### src/rtl/hex_display_scanner_if.sv
// Write-side handshake bundle for hex_display_scanner: a 32-bit word offered with
// valid/ready. The scanner is the slave; the word source is the master.
interface hex_display_scanner_if;
    logic        wr_valid;
    logic [31:0] wr_data;
    logic        wr_ready;

    modport master (output wr_valid, output wr_data, input  wr_ready);
    modport slave  (input  wr_valid, input  wr_data, output wr_ready);
endinterface

### src/rtl/hex_display_scanner.sv
// Time-multiplexes a double-buffered 32-bit word across DIGITS common-anode 7-seg digits.
// Optional feature macro: LEADING_ZERO_BLANK_EN (suppresses anodes above the top non-zero nibble).
module hex_display_scanner #(
    parameter int DIGITS       = 8,
    parameter int PRESCALE     = 50000,
    parameter int BLANK_CYCLES = 2
) (
    input  logic                  clk,
    input  logic                  rst_n,
    hex_display_scanner_if.slave  wr,
    output logic [31:0]           nibble_data,
    output logic [DIGITS-1:0]     digit_an,
    output logic [2:0]            digit_idx,
    output logic                  frame_done
);

    localparam int CW = $clog2(PRESCALE);

    typedef enum logic {
        BLANK = 1'b0,
        DRIVE = 1'b1
    } state_t;

    state_t        state_reg,        state_next;
    logic [CW-1:0] cnt_reg,          cnt_next;
    logic [2:0]    idx_reg,          idx_next;
    logic [31:0]   active_reg,       active_next;
    logic [31:0]   pending_reg,      pending_next;
    logic          pending_full_reg, pending_full_next;
    logic [3:0]    nibble_reg,       nibble_next;
    logic          frame_done_reg,   frame_done_next;

    logic          accept;
    logic          commit;
    logic [2:0]    idx_wrap;
    logic [31:0]   src_word;
    logic [DIGITS-1:0] show;

    always_ff @(posedge clk or negedge rst_n) begin
        if (!rst_n) begin
            state_reg        <= BLANK;
            cnt_reg          <= '0;
            idx_reg          <= '0;
            active_reg       <= '0;
            pending_reg      <= '0;
            pending_full_reg <= 1'b0;
            nibble_reg       <= '0;
            frame_done_reg   <= 1'b0;
        end else begin
            state_reg        <= state_next;
            cnt_reg          <= cnt_next;
            idx_reg          <= idx_next;
            active_reg       <= active_next;
            pending_reg      <= pending_next;
            pending_full_reg <= pending_full_next;
            nibble_reg       <= nibble_next;
            frame_done_reg   <= frame_done_next;
        end
    end

    assign accept   = wr.wr_valid & ~pending_full_reg;
    assign idx_wrap = (idx_reg == 3'(DIGITS - 1)) ? 3'd0 : idx_reg + 3'd1;
    // Commit only uses the pending flag as it stood before this edge, so a word
    // accepted on the boundary cycle itself waits for the following frame.
    assign commit   = (state_reg == DRIVE) && (cnt_reg == CW'(PRESCALE - 1))
                      && (idx_reg == 3'(DIGITS - 1)) && pending_full_reg;
    assign src_word = commit ? pending_reg : active_reg;

    always_comb begin
        state_next        = state_reg;
        cnt_next          = cnt_reg;
        idx_next          = idx_reg;
        active_next       = active_reg;
        pending_next      = pending_reg;
        pending_full_next = pending_full_reg;
        nibble_next       = nibble_reg;
        frame_done_next   = 1'b0;

        if (accept) begin
            pending_next      = wr.wr_data;
            pending_full_next = 1'b1;
        end

        case (state_reg)
            BLANK: begin
                cnt_next = cnt_reg + CW'(1);
                if (cnt_reg == CW'(BLANK_CYCLES - 1)) begin
                    state_next = DRIVE;
                end
            end
            DRIVE: begin
                if (cnt_reg == CW'(PRESCALE - 1)) begin
                    state_next  = BLANK;
                    cnt_next    = '0;
                    idx_next    = idx_wrap;
                    nibble_next = src_word[{idx_wrap, 2'b00} +: 4];
                    if (commit) begin
                        active_next       = pending_reg;
                        pending_full_next = 1'b0;
                        frame_done_next   = 1'b1;
                    end
                end else begin
                    cnt_next = cnt_reg + CW'(1);
                end
            end
            default: begin
                state_next = BLANK;
                cnt_next   = '0;
            end
        endcase
    end

`ifdef LEADING_ZERO_BLANK_EN
    logic [DIGITS-1:0] nz;

    for (genvar gi = 0; gi < DIGITS; gi++) begin : g_lzb
        assign nz[gi] = |active_reg[4*gi +: 4];
        if (gi == 0) begin : g_first
            assign show[gi] = 1'b1;
        end else begin : g_upper
            assign show[gi] = |nz[DIGITS-1:gi];
        end
    end
`else
    assign show = '1;
`endif

    for (genvar gi = 0; gi < DIGITS; gi++) begin : g_an
        assign digit_an[gi] = ~((state_reg == DRIVE) && (idx_reg == 3'(gi)) && show[gi]);
    end

    assign wr.wr_ready  = ~pending_full_reg;
    assign nibble_data  = {28'b0, nibble_reg};
    assign digit_idx    = idx_reg;
    assign frame_done   = frame_done_reg;

endmodule

### src/flat_wrapper.sv
// flat-port wrapper written by rule: the top's interface ports become plain ports
module hex_display_scanner_flat 
#(
    parameter int DIGITS       = 8,
    parameter int PRESCALE     = 50000,
    parameter int BLANK_CYCLES = 2
)
  (clk, rst_n, nibble_data, digit_an, digit_idx, frame_done, wr_wr_valid, wr_wr_data, wr_wr_ready);
  hex_display_scanner_if wr_i ();
  input  logic clk;
  input  logic rst_n;
  output logic [31:0] nibble_data;
  output logic [DIGITS-1:0] digit_an;
  output logic [2:0] digit_idx;
  output logic frame_done;
  input wire logic [$bits(wr_i.wr_valid)-1:0] wr_wr_valid;
  input wire logic [$bits(wr_i.wr_data)-1:0] wr_wr_data;
  output wire logic [$bits(wr_i.wr_ready)-1:0] wr_wr_ready;
  assign wr_i.wr_valid = wr_wr_valid;
  assign wr_i.wr_data = wr_wr_data;
  assign wr_wr_ready = wr_i.wr_ready;
  hex_display_scanner #(.DIGITS(DIGITS), .PRESCALE(PRESCALE), .BLANK_CYCLES(BLANK_CYCLES)) u_core (.clk(clk), .rst_n(rst_n), .wr(wr_i), .nibble_data(nibble_data), .digit_an(digit_an), .digit_idx(digit_idx), .frame_done(frame_done));
endmodule
### config.mk
export PLATFORM = asap7
export DESIGN_NAME = hex_display_scanner_flat
export DESIGN_NICKNAME = d
export VERILOG_FILES = /design/src/rtl/hex_display_scanner_if.sv /design/src/rtl/hex_display_scanner.sv /design/src/flat_wrapper.sv
export SDC_FILE = /design/constraint.sdc
export NUM_CORES = 1
export LEC_CHECK = 0
export ABC_AREA = 1
export BUFFER_PORTS_ARGS = -buffer_cell BUFx3_ASAP7_75t_R
export CORE_ASPECT_RATIO = 1.75
export CORE_MARGIN = 2
export CORE_UTILIZATION = 25
export CORNER = TC
export DETAILED_ROUTE_END_ITERATION = 6
export PLACE_DENSITY = 0.51
export SLEW_MARGIN = 20
export SYNTH_ARGS = -nofsm -noshare
export SYNTH_HDL_FRONTEND = slang
export SYNTH_SLANG_ARGS = --single-unit
### constraint.sdc
# times in ps, capacitances in fF
create_clock -name clk -period 370 [get_ports clk]
set_clock_uncertainty 5 [all_clocks]
set_input_delay 74 -clock clk [delete_from_list [all_inputs] [get_ports clk]]
set_output_delay 74 -clock clk [all_outputs]
set_load 1 [all_outputs]
=== After elaboration in Yosys (flattened, before gate mapping) ===
Index checks and enable logic that the tools add are counted.

* Register bits after elaboration: 90
* Output and inout port bits: 45
* Word-level logic and storage cells: 58

* $add $sub $neg: 2
* Equality and inequality tests: 9
* Shift operators: 1
* Mux-type cells: 14
* Bitwise logic cells: 11
* Reductions and logical operators: 13

{| class="wikitable"
|+ Operator list
! kind !! number
|-
| two-way mux 32 bit || 1
|-
| case mux 16 bit (2 select lines) || 1
|-
| indexed part select 32 x 6 -> 4 bit || 1
|-
| adder 16 x 1 -> 16 bit, second input constant || 1
|-
| equality test 16 x 1 -> 1 bit, second input constant || 1
|-
| equality test 16 bit, second input constant || 1
|-
| two-way mux 16 bit || 1
|-
| equality test 3 bit, second input constant || 4
|-
| logical AND 1 bit || 11
|-
| inverter 1 bit || 10
|-
| two-way mux 1 bit || 9
|-
| equality test 3 x 2 -> 1 bit, second input constant || 2
|-
| adder 3 x 1 -> 3 bit, second input constant || 1
|-
| equality test 3 x 1 -> 1 bit, second input constant || 1
|-
| logical NOT 3 bit || 1
|-
| two-way mux 3 bit || 1
|-
| case mux 1 bit (2 select lines) || 1
|-
| AND reduction 2 bit || 1
|-
| bitwise AND 1 bit || 1
|}

=== Logic depth before layout (Yosys ltp) ===
Gate-level depths: netlist (run 1).

* Depth in word-level cells: 7
* Depth in mapped cells: 12
* Depth with buffers taken out: 12

=== Worst setup path before layout (run 1) ===
No wires, ideal clock.

* Path kind: register to register
* Start point: reg u_core.idx_reg[1], in the netlist u_core.digit_idx[1]
* End point: reg u_core.nibble_reg[3]
* Setup time: 22.5 ps
* Arrival time: 315.9 ps
* Path slack: 26.6 ps
* Stages on the path, launching flop included: 12
* Path through: DFFASRHQNx1 > NOR2x2 > AND3x1 > BUFx6f > INVx4 > NOR2x2 > BUFx12f > NAND2x1 > AO21x1 > NAND2x1 > OAI21x1 > NAND2x2

* Word-level cells in the longest chain between the ends: 5
* Elaborated cells on any way between the ends: 7
* Those cells by class: add/sub (1); eq/ne (1); shift (1); mux (2); reduce/logical (2)

{| class="wikitable"
|+ RTL lines
! element !! line !! source
|-
| from (decl) || hex_display_scanner.sv:26 || <nowiki>logic [2:0] idx_reg, idx_next;</nowiki>
|-
| from (signal assigned) || hex_display_scanner.sv:52 || <nowiki>idx_reg <= idx_next;</nowiki>
|-
| parallel branches: the longest is 4 deep, another holds adder 3 x 1 -> 3 bit || -- ||
|-
| indexed part select 32 x 6 -> 4 bit * || hex_display_scanner.sv:96 || <nowiki>nibble_next = src_word[{idx_wrap, 2'b00} +: 4];</nowiki>
|-
| to (signal assigned) || hex_display_scanner.sv:56 || <nowiki>nibble_reg <= nibble_next;</nowiki>
|-
| to (decl) || hex_display_scanner.sv:30 || <nowiki>logic [3:0] nibble_reg, nibble_next;</nowiki>
|}

Mark *: on every way between the ends.
A chain may end at the register's enable or synchronous reset.

=== Worst setup path in the final report (run 1) ===
* Start point: reg u_core.cnt_reg[4]
* End point: reg u_core.nibble_reg[0]

* Word-level cells in the longest chain between the ends: 6
* Elaborated cells on any way between the ends: 7
* Those cells by class: eq/ne (1); shift (1); mux (1); reduce/logical (4)

{| class="wikitable"
|+ RTL lines
! element !! line !! source
|-
| from (decl) || hex_display_scanner.sv:25 || <nowiki>logic [CW-1:0] cnt_reg, cnt_next;</nowiki>
|-
| from (signal assigned) || hex_display_scanner.sv:51 || <nowiki>cnt_reg <= cnt_next;</nowiki>
|-
| equality test 16 bit * || hex_display_scanner.sv:65, hex_display_scanner.sv:92 ||
|-
| logical AND 1 bit || hex_display_scanner.sv:65 || <nowiki>assign commit = (state_reg == DRIVE) && (cnt_reg == CW'(PRESCALE - 1))</nowiki>
|-
| logical AND 1 bit (2 in a row) || hex_display_scanner.sv:66 || <nowiki>&& (idx_reg == 3'(DIGITS - 1)) && pending_full_reg;</nowiki>
|-
| two-way mux 32 bit || hex_display_scanner.sv:67 || <nowiki>assign src_word = commit ? pending_reg : active_reg;</nowiki>
|-
| indexed part select 32 x 6 -> 4 bit || hex_display_scanner.sv:96 ||
|}

Every way passes the cells marked *; elsewhere a longest branch is shown, timed or not.

==> results.yml, run 1 <==
clocking:
  clock_latency_ps: 56
  numCtsBuffers: 9
  cts_tree: "done"
  cts-root-buf: "BUFx8"
  clock-sinks: 90
  htree_levels: 3
  clock_path_buffers: 2
  clkTransAtPathRegs_ps: 18
  hold_buffers: 0
yosys:
  ys_types: 28
  ys_seq_area_share_pct: 47.0
  yosys.area.top_type: "DFFASRHQNx1"
  synthCells: 511
  syn_area_per_cell_um2: 0.142
  yosysTopAreaCellShare_pct: 47.0
  synth.area.top_cells: "DFFASRHQNx1 47%, NOR2x1 8.8%, NAND2x1 6.7%"
  synth_warnings: 1
  ys_seq_elements: 90
  syn_area_um2: 72.6
setup_path:
  crit_path_end_kind: "flip-flop"
  crit_type: "flip-flop to flip-flop"
  crit_chain: "NAND2x1 -> NOR2x1 -> NAND2x2 -> NOR2x1 -> NAND2x2 -> BUFx6f -> OAI21x1 -> AOI21x1 -> NOR2x1 -> NAND2x1 -> AOI21x1 -> NAND2x2"
  critPathSlowestCell: "DFFASRHQNx1"
  arrival_ps: 387
  critPathMaxFanout: 20
  cp-start-kind: "flip-flop"
  crit_buf_inv: 1
  max_stage_delay_ps: 74
  path_delay_family: "simple AND/OR/NAND/NOR gates"
  worstPathRequired_ps: 403
global_routing:
  grt_max_degree: 53
  gr-usage-all-layers_pct: 4.30
  grt_pass1_vias: 4283
  gr-total-overflow: 0
  grt_pass1_wl_um: 2380
power:
  power_density_nw_per_um2: 5710
  clock_power_share_pct: 46.6
  power_report.internal_total_w: 0.000366
  switching_share_pct: 27.9
  comb_power_share_pct: 10.5
  power_leakage_nw: 65.0
  power_switching_w: 0.000142
  p_seq_share_pct: 42.9
  power_w: 0.000508
  peakVddDrop_mv: 1.95
detailed_routing:
  vias: 4500
  ant_nets: 0
  vias_per_cell: 5.36
  post-route-drc-count: 0
  finalWirelength_um: 1530
  drtIter0Drc: 49
  routedWlPerCell_um: 1.82
  drt_first_pass_iters: 2
die:
  die_h_um: 26.5
  rows: 82
  core_um2: 283
  dieArea_um2: 448
  fp.dieW_um: 16.9
  ios: 80
  initial_utilization_pct: 25.6
sta:
  rsz0062_at_grt: "no"
  period_share_pct: 95.8
  slew_violations: 0
  min_period_ps: 354
  worst_pin_slew_ps: 142
  setup_viol: 0
  maxSlewHeadroom_pct: 55.5
  setup_tns_ps: 0
  fmax_mhz: 2820
  hold_viol: 0
placement:
  port_buffers: 51
  place_congestion: 0.549
  hpwl_um: 1190
layout:
  register_area_um2: 34.1
  layout_common_cells: "90 x DFFASRHQNx1, 90 x TIEHIx1, 72 x NOR2x1, 72 x BUFx3, 63 x INVx1"
  multi_input_area_um2: 31.7
  fillers: 1416
  antenna_cells: 0
  drive_gt1_share_pct: 20.9
  final_nets: 706
  areaGrowthSynthToFinish_pct: 22.4
outcome:
  status: "complete, no violations"
job:
  cap_violations: 0
min_path:
  hold_class: "input port to async pin"
repair_timing:
item | in CTS | in global routing
pin swaps | 0 | 1
setup buffers | 0 | 10
hold endpoints to repair | 0 | 0
gates cloned | 0 | 0
gates resized for setup | 3 | 1
endpoints found under the setup margin | 5 | 4
routing by layer:
layer | global-route usage [%] | wire length, um | up-vias
M1 | - | - | 1767
M2 | 8.94 | 597 | 2530
M3 | 8.32 | 736 | 173
M4 | 2.28 | 143 | 30
M5 | 1.57 | 50 | 0
M6 | 0 | 0 | 0
M7 | 0 | 0 | -
path summary, 6_finish.rpt:
path / startpoint / endpoint / slack (ps) / cells after the start
worst max-delay path: u_core.cnt_reg[4] / u_core.nibble_reg[0] / 16 / 12
worst max register to register: u_core.cnt_reg[4] / u_core.nibble_reg[0] / 16 / 12
worst min register to register: u_core.cnt_reg[0] / u_core.cnt_reg[0] / 57 / 0
min in group clk: wr_wr_data[31] / u_core.pending_reg[31] / 31 / 2
max in group asynchronous: rst_n / u_core.active_reg[28] / 252 / 2
worst min-delay path: rst_n / u_core.pending_reg[7] / 14 / 1
cells in the mapped netlist:
cell type    count
AND2x2           3
AND3x1           9
AND5x1           2
AO21x1          47
AOI21x1         24
BUFx12f          1
BUFx2           39
BUFx3            4
BUFx6f           2
DFFASRHQNx1     90
INVx1           66
INVx2            1
INVx4            1
NAND2x1         56
NAND2x2          8
NAND3x1         16
NAND3x2          2
NOR2x1          73
NOR2x2           3
NOR3x1           1
NOR3x2           1
OA21x2           4
OAI21x1         29
OR2x2            8
OR3x1            8
TIEHIx1          1
TIELOx1          1
XOR2x2          11
power groups by stage:
stage	Clock [W]	Combinational (W)	Sequential (W)
finish	0.000237	0.0000531	0.000218
global route	0.000252	0.0000573	0.000219
global placement	0	0.0000528	0.000223
CTS	0.000244	0.0000530	0.000218
floorplan	0	0.0000411	0.000222
detailed placement	0	0.0000528	0.000223
per-stage QoR:
stage                     instance area, um^2  util (%)  instances  hold WS, ps  setup WS (ps)
after floorplan                          77.7         -        627         47.8           26.6
after global placement                   85.2      30.1        814         50.6           8.18
after detailed placement                 85.2      30.1        814         51.3           7.89
after CTS                                87.9      31.0        830         10.9           9.64
after global routing                     88.9      31.4        840         11.3           1.18
final                                    88.9      31.4        840         13.9           15.6
logic make-up (layout without fill, tap and decap cells):
family	count (synthesis)	in the layout	synth area share, %
AO/OA/AOI/OAI	104	104	14.7
AND/OR/NAND/NOR	190	190	26.4
buffers and inverters	114	163	9.34
XOR/XNOR	11	11	2.43
other	2	118	0.120
flip-flops	90	90	47.0
layout make-up:
| cell class | instances | area share (%) |
|---|---|---|
| Tie cell | 118 | 5.81 |
| Multi-Input combinational cell | 305 | 35.7 |
| Clock buffer | 14 | 2.82 |
| Tap cell | 164 | 5.38 |
| Sequential cell | 90 | 38.4 |
| Inverter | 68 | 3.46 |
| Clock inverter | 2 | 0.197 |
| Timing Repair Buffer | 79 | 8.30 |
Note: power is estimated with default switching activity, not from simulation.
==> run 2: changes to the inputs <==
- ABC_AREA: 1 -> unset
- PLACE_DENSITY: 0.51 -> 0.52
==> run 2 against run 1 <==
  * Clock-buffer cell count fell by 3
  * Utilization fell by 0.63 points
  * Sequential share of layout area up 5.0 points
  * Area after synthesis is 10% lower
  * Critical path type is now flip-flop to primary output
  * Largest power group is now registers
  * Highest routed layer unchanged
==> results.yml, run 2 <==
sta:
  hold_viol: 0
  setup_tns_ps: 0
  worst_pin_slew_ps: 166
  maxSlewHeadroom_pct: 48.1
  fmax_mhz: 2880
  rsz0062_at_grt: "no"
  hold_slack_ps: 13.5
  setup_viol: 0
  slew_violations: 0
  min_period_ps: 348
  period_share_pct: 94.0
yosys:
  synthCells: 406
  synth_most_common_cell: "DFFASRHQNx1"
  syn_area_um2: 65.2
  yosysTopAreaCellShare_pct: 52.3
  synthArstFlopShare_pct: 100
  synth.area.top_cells: "DFFASRHQNx1 52%, BUFx2 5.9%, AOI21x1 5.5%"
  syn_area_per_cell_um2: 0.161
  synth_warnings: 1
  ys_seq_elements: 90
  yosys.area.top_type: "DFFASRHQNx1"
  ys_seq_area_share_pct: 52.3
  ys_types: 26
  synth_ff_type: "DFFASRHQNx1"
  synth_common_cells: "90 x DFFASRHQNx1, 53 x BUFx2, 35 x NOR2x1"
clocking:
  clkTransAtPathRegs_ps: 27
  htree_levels: 3
  numCtsBuffers: 9
  clock-sinks: 90
  cts-root-buf: "BUFx4"
  clock_latency_ps: 67
  cts_tree: "done"
  hold_buffers: 0
  clock_path_buffers: 2
setup_path:
  arrival_ps: 269
  crit_chain: "INVx1 -> OR4x1 -> BUFx3"
  critPathSlowestCell: "DFFASRHQNx1"
  worstPathRequired_ps: 291
  crit_path_end_kind: "primary output"
  critPathMaxFanout: 14
  crit_buf_inv: 2
  max_stage_delay_ps: 67
  cp-start-kind: "flip-flop"
  path_delay_family: "buffers and inverters"
  crit_type: "flip-flop to primary output"
detailed_routing:
  drtIter0Drc: 112
  vias_per_cell: 5.82
  ant_nets: 0
  finalWirelength_um: 1470
  post-route-drc-count: 0
  routedWlPerCell_um: 2.07
  vias: 4129
  drt_first_pass_iters: 3
die:
  dieArea_um2: 411
  fp.dieW_um: 16.2
  rows: 78
  ios: 80
  initial_utilization_pct: 25.5
  core_um2: 256
  die_h_um: 25.4
layout:
  antenna_cells: 0
  areaGrowthSynthToFinish_pct: 20.7
  fillers: 1171
  layout_common_cells: "90 x DFFASRHQNx1, 90 x TIEHIx1, 68 x BUFx3, 35 x NOR2x1, 32 x AO21x1"
  final_nets: 584
  register_area_um2: 34.1
  multi_input_area_um2: 26.2
  drive_gt1_share_pct: 26.0
min_path:
  hold_class: "input port to async pin"
global_routing:
  gr-total-overflow: 0
  gr-usage-all-layers_pct: 4.43
  grt_pass1_vias: 3985
  grt_max_degree: 65
  grt_pass1_wl_um: 2260
job:
  cap_violations: 0
placement:
  hpwl_um: 1130
  port_buffers: 51
  place_congestion: 0.532
power:
  power_leakage_nw: 55.2
  power_density_nw_per_um2: 5420
  peakVddDrop_mv: 1.53
outcome:
  status: "complete, no violations"
run 2: final timing paths:
check	start	end	slack [ps]	cells past startpoint
max in group asynchronous	rst_n	u_core.cnt_reg[11]	233	2
worst min-delay path	rst_n	u_core.pending_reg[6]	14	1
worst min register to register	u_core.pending_reg[11]	u_core.active_reg[11]	49	1
min in group clk	wr_wr_data[31]	u_core.pending_reg[31]	16	2
worst max-delay path	u_core.digit_idx[1]	digit_an[1]	22	3
worst max register to register	u_core.cnt_reg[2]	u_core.nibble_reg[0]	26	8
run 2: final cells by class:
cell class	instances	share of cell area, %
repair buffers	71	8.12
clock inverters	4	0.408
well taps	156	5.78
clock buffers	11	1.52
inverters	17	0.964
tie cells	118	6.56
multi-input cells	242	33.3
flip-flops and latches	90	43.4
run 2: cell families after synthesis:
family | share of synthesized area, %
AND/OR/NAND/NOR | 16.9
buffers and inverters | 7.34
flip-flops | 52.3
AO/OA/AOI/OAI | 20.8
other | 0.134
XOR/XNOR | 2.46
run 2: where the power goes:
group / internal, W / switching, W
sequential: 0.000206 / 0.0000128
clock: 0.0000628 / 0.0000978
combinational: 0.0000225 / 0.0000241
total: 0.000291 / 0.000135
run 2: through the flow:
step                      area [um^2]  power, W  worst slack (ps)  std cells  utilization [%]
after global routing             78.7  0.000444              7.18        709             30.7
final                            78.7  0.000426              22.3        709             30.7
after CTS                        78.7  0.000430              18.9        709             30.7
after detailed placement         77.1  0.000272              32.0        694             30.1
after floorplan                  70.2  0.000257              12.2        522                -
after global placement           77.1  0.000271              35.2        694             30.1
run 2: what timing repair did:
action                     4_1_cts  5_1_grt
resized for setup                1        0
setup endpoints to repair        1        0
setup buffers                    0        0
run 2: per-layer routing:
metal	wire length [um]	global-route usage (%)	up-vias
M7	0	0	-
M3	723	8.68	186
M4	117	1.78	45
M5	84	2.31	0
M2	544	8.98	2353
M1	-	-	1545
M6	0	0	0
run 2: worst register-to-register path, stage by stage (launching register included):
cell and delay, ps:
DFFASRHQNx1 77, OR4x1 52, BUFx3 28, NOR2x1 18, BUFx3 35, AND4x1 47
AOI211x1 14, OA22x2 31, OA222x2 32
==> run 3: changes to the inputs <==
- REMOVE_ABC_BUFFERS: unset -> 1
==> run 3 against run 2 <==
  * Highest routed layer unchanged
  * Clock power is 6% higher
  * Wire length is 2.4% lower
  * Critical path type unchanged
  * Combinational power hardly changed
==> results.yml, run 3 (synthesized netlist as in run 2, its figures left out) <==
setup_path:
  crit_path_end_kind: "primary output"
  crit_chain: "BUFx4f -> INVx2 -> BUFx4f -> BUFx3"
  crit_buf_inv: 4
  cp_common_cell: "BUFx4f"
  reg2reg_from: "u_core.cnt_reg[2]"
  max_stage_delay_ps: 66
  cp-start-kind: "flip-flop"
  arrival_ps: 271
  path_delay_family: "buffers and inverters"
  critPathMaxFanout: 23
  crit_type: "flip-flop to primary output"
  critPathSlowestCell: "DFFASRHQNx1"
  critPathLaunch: "u_core.digit_idx[1]"
  worstPathRequired_ps: 291
global_routing:
  gr-usage-all-layers_pct: 4.26
  grt_max_degree: 62
  gr-total-overflow: 0
  grt_pass1_wl_um: 2230
  grt_pass1_vias: 4058
sta:
  period_share_pct: 94.5
  rsz0062_at_grt: "no"
  hold_viol: 0
  maxSlewHeadroom_pct: 61.5
  worst_pin_slew_ps: 123
  slew_violations: 0
  fmax_mhz: 2860
  min_period_ps: 350
  setup_viol: 0
  setup_tns_ps: 0
power:
  power_leakage_nw: 55.4
  power_w: 0.000436
  power_density_nw_per_um2: 5530
  peakVddDrop_mv: 1.44
placement:
  hpwl_um: 1090
  dpl-instance-area_um2: 77.1
  place_congestion: 0.549
  port_buffers: 51
job:
  cap_violations: 0
detailed_routing:
  drt_first_pass_iters: 4
  wl_m3_um: 742
  post-route-drc-count: 0
  wl_m2_um: 518
  vias_per_cell: 5.77
  vias: 4094
  finalWirelength_um: 1440
  routed-wl-m4_um: 111
  routedWlPerCell_um: 2.02
  ant_nets: 0
  drtIter0Drc: 68
clocking:
  cts-root-buf: "BUFx4"
  clock-sinks: 90
  clock_path_buffers: 2
  clkTransAtPathRegs_ps: 25
  numCtsBuffers: 9
  cts_setup_buffers: 0
  cts_tree: "done"
  hold_buffers: 0
  htree_levels: 3
  clock_latency_ps: 66
die:
  core_um2: 256
  die_h_um: 25.4
  dieArea_um2: 411
  initial_utilization_pct: 25.5
  fp.dieW_um: 16.2
  ios: 80
  rows: 78
layout:
  postLayoutCoreUtil_pct: 30.8
  layout_common_cells: "90 x DFFASRHQNx1, 90 x TIEHIx1, 65 x BUFx3, 35 x NOR2x1, 32 x AO21x1"
  areaGrowthSynthToFinish_pct: 20.9
  antenna_cells: 0
  multi_input_area_um2: 26.2
  fin_area_um2: 78.8
  fillers: 1208
  register_area_um2: 34.1
  drive_gt1_share_pct: 26.0
  final_nets: 583
outcome:
  status: "complete, no violations"
min_path:
  hold_class: "input port to async pin"
-- run 3: path summary, 6_finish.rpt --
| kind | endpoint | slack [ps] | cells after the start |
|---|---|---|---|
| setup / recovery | digit_idx[1] | 20 | 4 |
| hold / removal | u_core.pending_reg[22] | 11 | 1 |
| setup reg to reg | u_core.cnt_reg[15] | 23 | 6 |
| hold reg to reg | u_core.active_reg[7] | 50 | 1 |
| max in group asynchronous | u_core.pending_reg[31] | 241 | 2 |
| min in group clk | u_core.pending_reg[3] | 18 | 2 |
-- run 3: power by group --
group / switching (W) / internal, W / leakage [nW] / total, W
Combinational: 0.0000240 / 0.0000223 / 39.2 / 0.0000464
Sequential: 0.0000128 / 0.000206 / 14.2 / 0.000219
Clock: 0.0000930 / 0.0000780 / 2.04 / 0.000171
-- run 3: repair_timing --
| item | CTS | global route |
|---|---|---|
| resized for setup | 1 | 3 |
| endpoints found under the setup margin | 1 | 1 |
| pin swaps | 0 | 0 |
-- run 3: per-layer routing --
metal / share of wire (%) / track usage (%)
M2: 36 / 8.26
M3: 52 / 8.97
M4: 7.7 / 1.77
M5: 4.4 / 1.77
M6: 0 / 0
M7: 0 / 0
-- run 3: stage by stage --
stage / hold WS [ps] / std cells / setup slack, ps
after floorplan: 47.8 / 467 / -248
after global placement: 51.5 / 693 / 30.8
after detailed placement: 52.4 / 693 / 25.4
after CTS: 9.66 / 709 / 0.0714
after global routing: 7.06 / 709 / 6.46
final: 11.4 / 709 / 20.4
-- run 3: worst register-to-register path, delay by kind of cell, from the launching register on --
family / cells / stage delay [ps]
flops: 1 / 77
compound gates: 1 / 25
simple gates: 5 / 238
-- run 3: cell type report --
cell class | instances | area share [%]
Multi-Input combinational cell | 242 | 33.2
Tie cell | 118 | 6.55
Inverter | 17 | 0.962
Tap cell | 156 | 5.77
Clock inverter | 1 | 0.0925
Clock buffer | 15 | 2.05
Sequential cell | 90 | 43.3
Timing Repair Buffer | 70 | 8.07
